## src/rtl/aurora_multilane_block_scheduler.sv

```systemverilog
// rtl/aurora_multilane_block_scheduler.sv - per-cycle 4-lane block set selection with sync headers
//
// Chooses one block set per non-paused cycle: clock-compensation idle, UserK,
// user data or idle, and registers it together with the 2-bit sync headers.
//
// Ports:
//   Clk          single clock domain
//   Rst          synchronous reset, active-high
//   LaneReady    all lanes aligned and bonded
//   TxPause      gearbox stall; current block set is held
//   SendBlock    UserK request level, held until BlockSent
//   UserKToSend  UserK payload per lane, block type already in [63:56]
//   DataValid    user data available
//   DataWords    user data, one 64-bit word per lane
//   DataReady    combinational accept for user data
//   BlockSent    one-cycle pulse when a UserK set is emitted
//   TxHeader     sync header per lane (01 data, 10 control)
//   TxData       block payload per lane
module aurora_multilane_block_scheduler #(
  parameter int NUM_LANES = 4,
  parameter int CC_PERIOD = 5000,
  parameter int CC_LEN    = 3
) (
  input  logic                       Clk,
  input  logic                       Rst,
  input  logic                       LaneReady,
  input  logic                       TxPause,
  input  logic                       SendBlock,
  input  logic [NUM_LANES-1:0][63:0] UserKToSend,
  input  logic                       DataValid,
  input  logic [NUM_LANES-1:0][63:0] DataWords,
  output logic                       DataReady,
  output logic                       BlockSent,
  output logic [NUM_LANES-1:0][1:0]  TxHeader,
  output logic [NUM_LANES-1:0][63:0] TxData
);

  localparam logic [63:0] IDLE     = 64'h7800_0000_0000_0000;
  localparam logic [63:0] NR_IDLE  = 64'h7820_0000_0000_0000;
  localparam logic [63:0] CC_IDLE  = 64'h7880_0000_0000_0000;
  localparam logic [1:0]  HDR_DATA = 2'b01;
  localparam logic [1:0]  HDR_CTRL = 2'b10;

  localparam int CNT_W = $clog2(CC_PERIOD + 1);
  localparam int LEN_W = $clog2(CC_LEN + 1);

  typedef enum logic [1:0] {
    NOT_READY,
    RUN,
    CC
  } state_t;

  state_t                     state, state_nxt;
  logic [CNT_W-1:0]           cc_cnt, cc_cnt_nxt;
  logic [LEN_W-1:0]           cc_len_cnt, cc_len_nxt;
  logic [NUM_LANES-1:0][1:0]  hdr_nxt;
  logic [NUM_LANES-1:0][63:0] data_nxt;
  logic                       bs_nxt;
  logic                       userk_req;

  // BlockSent masks the request that upstream has not yet had a cycle to retire.
  assign userk_req = SendBlock & ~BlockSent;
  assign DataReady = ~Rst & LaneReady & ~TxPause & (state == RUN) & ~userk_req;

  always_comb begin
    state_nxt  = state;
    cc_cnt_nxt = cc_cnt;
    cc_len_nxt = cc_len_cnt;
    hdr_nxt    = TxHeader;
    data_nxt   = TxData;
    bs_nxt     = 1'b0;
    if (!LaneReady) begin
      // Loss of alignment overrides pause and any CC burst in progress.
      state_nxt  = NOT_READY;
      cc_cnt_nxt = '0;
      cc_len_nxt = '0;
      hdr_nxt    = {NUM_LANES{HDR_CTRL}};
      data_nxt   = {NUM_LANES{NR_IDLE}};
    end else if (!TxPause) begin
      unique case (state)
        NOT_READY: begin
          state_nxt = RUN;
          hdr_nxt   = {NUM_LANES{HDR_CTRL}};
          data_nxt  = {NUM_LANES{NR_IDLE}};
        end
        RUN: begin
          if (cc_cnt == CNT_W'(CC_PERIOD - 1)) begin
            cc_cnt_nxt = '0;
            state_nxt  = CC;
          end else begin
            cc_cnt_nxt = cc_cnt + 1'b1;
          end
          // The CC entry cycle still carries a RUN-priority block set.
          if (userk_req) begin
            hdr_nxt  = {NUM_LANES{HDR_CTRL}};
            data_nxt = UserKToSend;
            bs_nxt   = 1'b1;
          end else if (DataValid) begin
            // DataReady is necessarily high on this branch.
            hdr_nxt  = {NUM_LANES{HDR_DATA}};
            data_nxt = DataWords;
          end else begin
            hdr_nxt  = {NUM_LANES{HDR_CTRL}};
            data_nxt = {NUM_LANES{IDLE}};
          end
        end
        CC: begin
          hdr_nxt  = {NUM_LANES{HDR_CTRL}};
          data_nxt = {NUM_LANES{CC_IDLE}};
          if (cc_len_cnt == LEN_W'(CC_LEN - 1)) begin
            cc_len_nxt = '0;
            state_nxt  = RUN;
          end else begin
            cc_len_nxt = cc_len_cnt + 1'b1;
          end
        end
        default: state_nxt = NOT_READY;
      endcase
    end
  end

  always_ff @(posedge Clk) begin
    if (Rst) begin
      state      <= NOT_READY;
      cc_cnt     <= '0;
      cc_len_cnt <= '0;
      TxHeader   <= {NUM_LANES{HDR_CTRL}};
      TxData     <= {NUM_LANES{NR_IDLE}};
      BlockSent  <= 1'b0;
    end else begin
      state      <= state_nxt;
      cc_cnt     <= cc_cnt_nxt;
      cc_len_cnt <= cc_len_nxt;
      TxHeader   <= hdr_nxt;
      TxData     <= data_nxt;
      BlockSent  <= bs_nxt;
    end
  end

endmodule

```

## config.mk

```make
export PLATFORM = asap7
export DESIGN_NAME = aurora_multilane_block_scheduler
export DESIGN_NICKNAME = d
export VERILOG_FILES = /design/src/rtl/aurora_multilane_block_scheduler.sv
export SDC_FILE = /design/constraint.sdc
export NUM_CORES = 1
export LEC_CHECK = 0
export ABC_CLOCK_PERIOD_IN_PS = 340
export BUFFER_PORTS_ARGS = -buffer_cell BUFx2_ASAP7_75t_R
export CORE_AREA = 1 1 25.9 26.1
export CORNER = TC
export CTS_BUF_LIST = BUFx4_ASAP7_75t_R BUFx8_ASAP7_75t_R BUFx16f_ASAP7_75t_R
export DETAILED_ROUTE_END_ITERATION = 16
export DIE_AREA = 0 0 26.9 27.1
export SYNTH_ARGS = -nofsm -noshare
export SYNTH_HDL_FRONTEND = slang
export SYNTH_SLANG_ARGS = --single-unit
```

## constraint.sdc

```tcl
# times in ps, capacitances in fF
create_clock -name Clk -period 340 [get_ports Clk]
set_input_delay 0 -clock Clk [delete_from_list [all_inputs] [get_ports Clk]]
set_output_delay 0 -clock Clk [all_outputs]
set_load 3 [all_outputs]
```

==> results of run 1 <==
how the worst max path moves through the flow:
| stage | start | endpoint | slack (ps) | depth (start not counted) |
|---|---|---|---|---|
| after floorplan | BlockSent | TxData[119] | 91 | 6 |
| after global placement | state[0] | TxHeader[0] | 62 | 5 |
| after detailed placement | BlockSent | TxData[151] | 59 | 6 |
| after CTS | BlockSent | TxData[178] | 28 | 8 |
| after global routing | BlockSent | TxData[232] | 9 | 8 |
| final | BlockSent | TxData[232] | -1 | 8 |
final cells by class:
| type | instances | area, sq um |
|---|---|---|
| fillers | 2852 | 285.0 |
| repair buffers | 1924 | 143.1 |
| multi-input cells | 853 | 84.32 |
| flip-flops and latches | 276 | 80.48 |
| inverters | 271 | 11.87 |
| clock buffers | 25 | 6.488 |
| well taps | 184 | 5.365 |
| clock inverters | 4 | 0.3353 |
synthesized netlist by cell type, drive strengths merged, types with 4 or more instances:
| cell type | number | area, sq um |
|---|---|---|
| DFFHQN | 276 | 80.48 |
| INV | 271 | 11.87 |
| AO21 | 270 | 23.62 |
| AND3 | 246 | 21.53 |
| AO32 | 231 | 26.94 |
| BUF | 175 | 13.19 |
| OA22 | 16 | 2.333 |
| AND2 | 13 | 1.137 |
| NAND2 | 9 | 0.7873 |
| OA21 | 9 | 0.9185 |
| OA211 | 8 | 0.9331 |
| OR3 | 8 | 0.6998 |
| OAI21 | 6 | 0.6998 |
| NOR2 | 5 | 0.4957 |
| OR4 | 5 | 0.5249 |
| AND4 | 4 | 0.4082 |
| AO221 | 4 | 0.5832 |
| OA33 | 4 | 0.5832 |
| OR5 | 4 | 0.4666 |
power breakdown:
part | total [mW] | switching, mW | internal (mW) | leakage (nW)
clock network | 0.750 | 0.347 | 0.403 | 10.4
logic | 0.522 | 0.206 | 0.316 | 261
registers | 0.978 | 0.00271 | 0.975 | 60.3
total | 2.25 | 0.556 | 1.69 | 332
cell families after synthesis:
kind of cell	Yosys count
simple gates	299
flops	276
compound gates	551
xor+xnor	3
buf+inv	446
worst max-delay path, stage by stage, from the launching register on:
cell and delay [ps]:
DFFHQNx1 59, NAND2x1 27, BUFx6f 27, BUFx6f 31, AND3x1 42, AO21x1 20
BUFx2 20, AO32x1 23, BUFx2 18
metal layers:
metal | vias to the layer above | global-route usage, % | routed length [um]
M1 | 9172 | - | -
M6 | 2 | 0 | 0
M7 | - | 0 | 0
M2 | 12080 | 22.93 | 2456
M4 | 479 | 5.508 | 1088
M5 | 4 | 4.101 | 472
M3 | 2282 | 22.20 | 3770
stage by stage:
| step | hold WS [ps] | power [mW] | util, % |
|---|---|---|---|
| floorplan | 25.03 | 1.199 | - |
| global placement | 42.08 | 1.336 | 39.90 |
| detailed placement | 42.37 | 1.337 | 39.90 |
| CTS | -51.52 | 2.149 | 46.84 |
| global route | -38.44 | 2.304 | 53.81 |
| finish | -31.31 | 2.250 | 53.81 |
sequential cells by signal, indices dropped and copies added (netlist names):
| register | count |
|---|---|
| TxData | 256 |
| BlockSent | 1 |
| TxHeader | 2 |
| state | 2 |
| cc_len_cnt | 2 |
| cc_cnt | 13 |
what timing repair did:
| action | 4_1_cts | 5_1_grt |
|---|---|---|
| setup buffers | 1 | 0 |
| hold buffers | 492 | 590 |
| endpoints found under the setup margin | 1 | 0 |
| hold endpoints to repair | 268 | 263 |
| gates resized for setup | 0 | 0 |
cell usage in the layout, fill, tap and decap left out, types with 6 or more instances in the layout:
| cell type | synthesis | layout |
|---|---|---|
| BUFx2 | 149 | 1864 |
| DFFHQNx1 | 276 | 276 |
| INVx1 | 270 | 270 |
| AO21x1 | 270 | 269 |
| AND3x1 | 245 | 245 |
| AO32x1 | 231 | 231 |
| BUFx3 | 25 | 31 |
| BUFx6f | 1 | 26 |
| OA22x2 | 16 | 16 |
| BUFx16f | 0 | 16 |
| AND2x2 | 13 | 13 |
| NAND2x1 | 9 | 9 |
| OA21x2 | 9 | 9 |
| OR3x1 | 8 | 8 |
| OA211x2 | 8 | 8 |
| OAI21x1 | 6 | 6 |
| BUFx8 | 0 | 6 |
==> results_dict.tcl, run 1 <==
set metrics [dict create \
    synthToLayoutAreaGrowth_pct 74.88 \
    overflow 0 \
    clock-root-buffer "BUFx8" \
    route.vias.total 24020 \
    synthFlopType "DFFHQNx1" \
    synth_fp_nets 2093 \
    path_clk_slew_ps 17 \
    diodes 0 \
    ys_seq_area_share_pct 42.39 \
    fin_skew_ps 7.098 \
    start_util_pct 30.77 \
    netlist_area_sq_um 189.8 \
    drive_above_1_share_pct 60.07 \
    fin_nets 3861 \
    required_ps 411 \
    path_class "register to register" \
    synth_cells 1575 \
    placed_area_sq_um 246.2 \
    final-hold-violation-count 53 \
    fp-row-count 92 \
    fmax_ghz 2.929 \
    setup_violations 1 \
    violations "negative hold slack, negative setup slack" \
    drv_slew 0 \
    finalWorstSetupSlack_ps -1.358 \
    grtUsageTotal_pct 11.17 \
    coreArea_sq_um 617.0 \
    drt_first_iter_violations 657 \
    via_per_inst 6.791 \
    cts_max_path_buffers 3 \
    slew_headroom_pct 31.44 \
    r2r-end "TxData[232]" \
    cts_buffers 17 \
    die_x_um 26.90 \
    cp-end-kind "register" \
    rsz0062_at_grt "false" \
    netlist-cell-type-count 34 \
    numPortBuffers 783 \
    min_to "TxData[117]" \
    synthXorXnorAreaFrac_pct 0.2534 \
    die_area_sq_um 729.0 \
    grt_max_degree 87 \
    hp-class "input pin to register" \
    syn_area_per_cell_sq_um 0.1205 \
    worstReg2RegStart "BlockSent" \
    clk_latency_ps 85 \
    power.leakage_nw 331.9 \
    grt_pass1_wl_mm 10.56 \
    htree_levels 1 \
    ys_seq_elements 276 \
    synthArstFlopShare_pct 0 \
    synthSimpleGateAreaFrac_pct 14.05 \
    dp_cells 2425 \
    grt_pass1_vias 19880 \
    ios 784 \
    drv_cap 0 \
    synth_comb_area_leader "compound AO/OA/AOI/OAI gates" \
    antenna_left 0 \
    final_cells 3537 \
    irDropWorstVdd_mv 4.312 \
    whs_ps -31.31 \
    layout_min_cycle_time_ps 341.4 \
    worstHoldStart "UserKToSend[117]" \
    worstPathArrival_ps 413 \
    yosysWarnings 1 \
    worst_pin_slew_ps 219.4 \
    routedWlPerCell_um 2.202 \
    status "finished with violations" \
    drt-total-wl_mm 7.790 \
    fin_crit_sh_pct 100.4 \
    routabilityCongestion 0.5954 \
    cts_tree "done" \
    first_pass_iters 5 \
    post-dp-hpwl_mm 5.199 \
    synth_fa_ha_area_share_pct 0 \
    rrSetupSlack_ps -1 \
    remaining_drc_errors 0 \
    dp_slack_ps 59.12 \
    clock_sinks 276 \
    fin_area_sq_um 332.0 \
    fin_tns_setup_ps -1.358 \
    synth-compound-area-share_pct 30.11 \
    die_h_um 27.10 \
    min_delay_path_depth 3 \
    startpoint_type "register" \
    worstPathMaxFanout 62 \
    reg2reg_depth 8 \
    power_density_mw_per_mm2 6778 \
]
(Power assumes the default switching activity.)
==> run 2, diff against run 1 <==
--- a/config.mk
+++ b/config.mk
@@ -7,11 +7,15 @@
 export LEC_CHECK = 0
 export ABC_CLOCK_PERIOD_IN_PS = 340
 export BUFFER_PORTS_ARGS = -buffer_cell BUFx2_ASAP7_75t_R
-export CORE_AREA = 1 1 25.9 26.1
+export CELL_PAD_IN_SITES_DETAIL_PLACEMENT = 0
+export CELL_PAD_IN_SITES_GLOBAL_PLACEMENT = 1
+export CORE_AREA = 1 1 26.2 26.4
 export CORNER = TC
 export CTS_BUF_LIST = BUFx4_ASAP7_75t_R BUFx8_ASAP7_75t_R BUFx16f_ASAP7_75t_R
 export DETAILED_ROUTE_END_ITERATION = 16
-export DIE_AREA = 0 0 26.9 27.1
+export DIE_AREA = 0 0 27.2 27.4
+export PLACE_DENSITY_LB_ADDON = 0.1
+export SLEW_MARGIN = 20
 export SYNTH_ARGS = -nofsm -noshare
 export SYNTH_HDL_FRONTEND = slang
 export SYNTH_SLANG_ARGS = --single-unit
==> run 2 against run 1 <==
The run ends with negative hold slack unresolved. Register-to-register slack improved by 3 ps. Routed wire length increased by 6.7%. Worst hold slack got worse by 15 ps. Largest cell class unchanged. Total power grew 0.37%.
==> results_dict.tcl, run 2 (synthesis gave the netlist of run 1 again) <==
set metrics [dict create \
    seq_area_sq_um 80.48 \
    required_ps 413 \
    drt-total-wl_mm 8.315 \
    fin_nets 3872 \
    slew_headroom_pct 43.67 \
    fp-row-count 93 \
    rsz0062_at_grt "true" \
    dp_slack_ps 51.89 \
    grt_max_degree 157 \
    path_class "register to register" \
    route.vias.total 23460 \
    post-dp-hpwl_mm 5.768 \
    worstPathArrival_ps 412 \
    remaining_drc_errors 0 \
    die_x_um 27.20 \
    diodes 0 \
    fin_crit_sh_pct 99.62 \
    fin_skew_ps 9.176 \
    cpLargestDelayFamily "buffers and inverters" \
    htree_levels 1 \
    cts_max_path_buffers 3 \
    die_h_um 27.40 \
    grt_pass1_wl_mm 11.21 \
    path_clk_slew_ps 18 \
    ios 784 \
    grt_pass1_vias 19290 \
    clock_sinks 276 \
    largestRegisters "TxData: 256 flops, cc_cnt: 13 flops" \
    largest_reg_flops 256 \
    start_util_pct 30.05 \
    violations "negative hold slack" \
    power_mw 2.259 \
    cp-end-kind "register" \
    cts_tree "done" \
    power.leakage_nw 330.1 \
    largest_register "TxData" \
    layout_commonest_cell "BUFx2" \
    numPortBuffers 783 \
    coreArea_sq_um 631.9 \
    routabilityCongestion 0.5870 \
    nFillCells 3710 \
    via_per_inst 6.527 \
    grtUsageTotal_pct 12.01 \
    drv_cap 0 \
    cpMaxStageDelayCell "DFFHQNx1" \
    setup_violations 0 \
    layout_min_cycle_time_ps 338.7 \
    drive_above_1_share_pct 60.16 \
    clock-root-buffer "BUFx8" \
    multi_input_area_sq_um 84.46 \
    routedWlPerCell_um 2.314 \
    finalWorstSetupSlack_ps 1.285 \
    clk_latency_ps 89 \
    worst_pin_slew_ps 180.2 \
    fmax_ghz 2.952 \
    first_pass_iters 4 \
    layout_common_cells "BUFx2 (1882), DFFHQNx1 (276), INVx1 (270), AO21x1 (269), AND3x1 (245)" \
    worstPathMaxFanout 68 \
    synthToLayoutAreaGrowth_pct 76.22 \
    drv_slew 0 \
    path_buf_inv 4 \
    startpoint_type "register" \
    final-hold-violation-count 88 \
    status "finished with violations" \
    die_area_sq_um 745.3 \
    irDropWorstVdd_mv 3.174 \
    crit_top_cell "BUFx2" \
    drt_first_iter_violations 501 \
    overflow 0 \
    crit_chain "BUFx3 > AND2x2 > BUFx6f > AO21x1 > BUFx2 > AO32x1 > BUFx2" \
    antenna_left 0 \
    cts_buffers 18 \
    hp-class "input pin to register" \
    power_density_mw_per_mm2 6752 \
    max_stage_delay_ps 62 \
    whs_ps -46.22 \
]
## run 2: changes by cell type in the layout (fill, tap and decap cells not counted), moves of 2 or more
cell,delta
BUFx2,+18
BUFx16f,+2
BUFx3,-5
BUFx6f,-9
## run 2: worst register-to-register path, delay by kind of cell (launching register included)
kind | cells | stage delay, ps
AOI/OAI and AO/OA | 2 | 111
buffers and inverters | 4 | 107
DFF | 1 | 62
and+or+nand+nor | 1 | 45
## run 2: area by class of cell
type	count	area share, %
repair buffers	1933	43.12
multi-input cells	854	25.25
flip-flops and latches	276	24.06
inverters	271	3.548
well taps	233	2.031
clock buffers	25	1.961
clock inverters	2	0.03487
## run 2: worst paths after layout
check | startpoint | to | slack, ps | cells past startpoint
max reg2reg | BlockSent | TxData[215] | 1 | 7
max | BlockSent | TxData[215] | 1 | 7
min | UserKToSend[60] | TxData[60] | -46 | 3
min reg2reg | TxData[203] | TxData[203] | 67 | 2
## run 2: what timing repair did
action | 4_1_cts | 5_1_grt
gates resized for setup | 2 | 2
gates cloned | 1 | 2
endpoints found under the setup margin | 1 | 45
hold endpoints to repair | 266 | 262
setup buffers | 1 | 2
pin swaps | 1 | 5
hold buffers | 500 | 600
## run 2: power breakdown
group	total, mW	switching, mW	leakage, nW	internal [mW]
combinational	0.531	0.207	260	0.323
clock	0.749	0.346	10.2	0.403
sequential	0.979	0.00242	60.3	0.976
total	2.26	0.556	330	1.70
## run 2: per-layer routing
layer | track usage [%] | vias up | routed length (um)
M7 | 0 | - | 0
M3 | 22.86 | 1710 | 3868
M1 | - | 9192 | -
M5 | 5.938 | 4 | 578
M2 | 23.52 | 12050 | 2780
M6 | 0 | 0 | 0
M4 | 6.964 | 502 | 1087
## run 2: stage by stage
step | util, % | cell area, sq um | std cells | TNS, ps
final | 52.94 | 334.5 | 3594 | 0
after global routing | 52.94 | 334.5 | 3594 | -7.424
after CTS | 45.81 | 289.4 | 2989 | 0
after detailed placement | 38.94 | 246.1 | 2460 | 0
after global placement | 38.94 | 246.1 | 2460 | 0
after floorplan | - | 189.8 | 1575 | 0
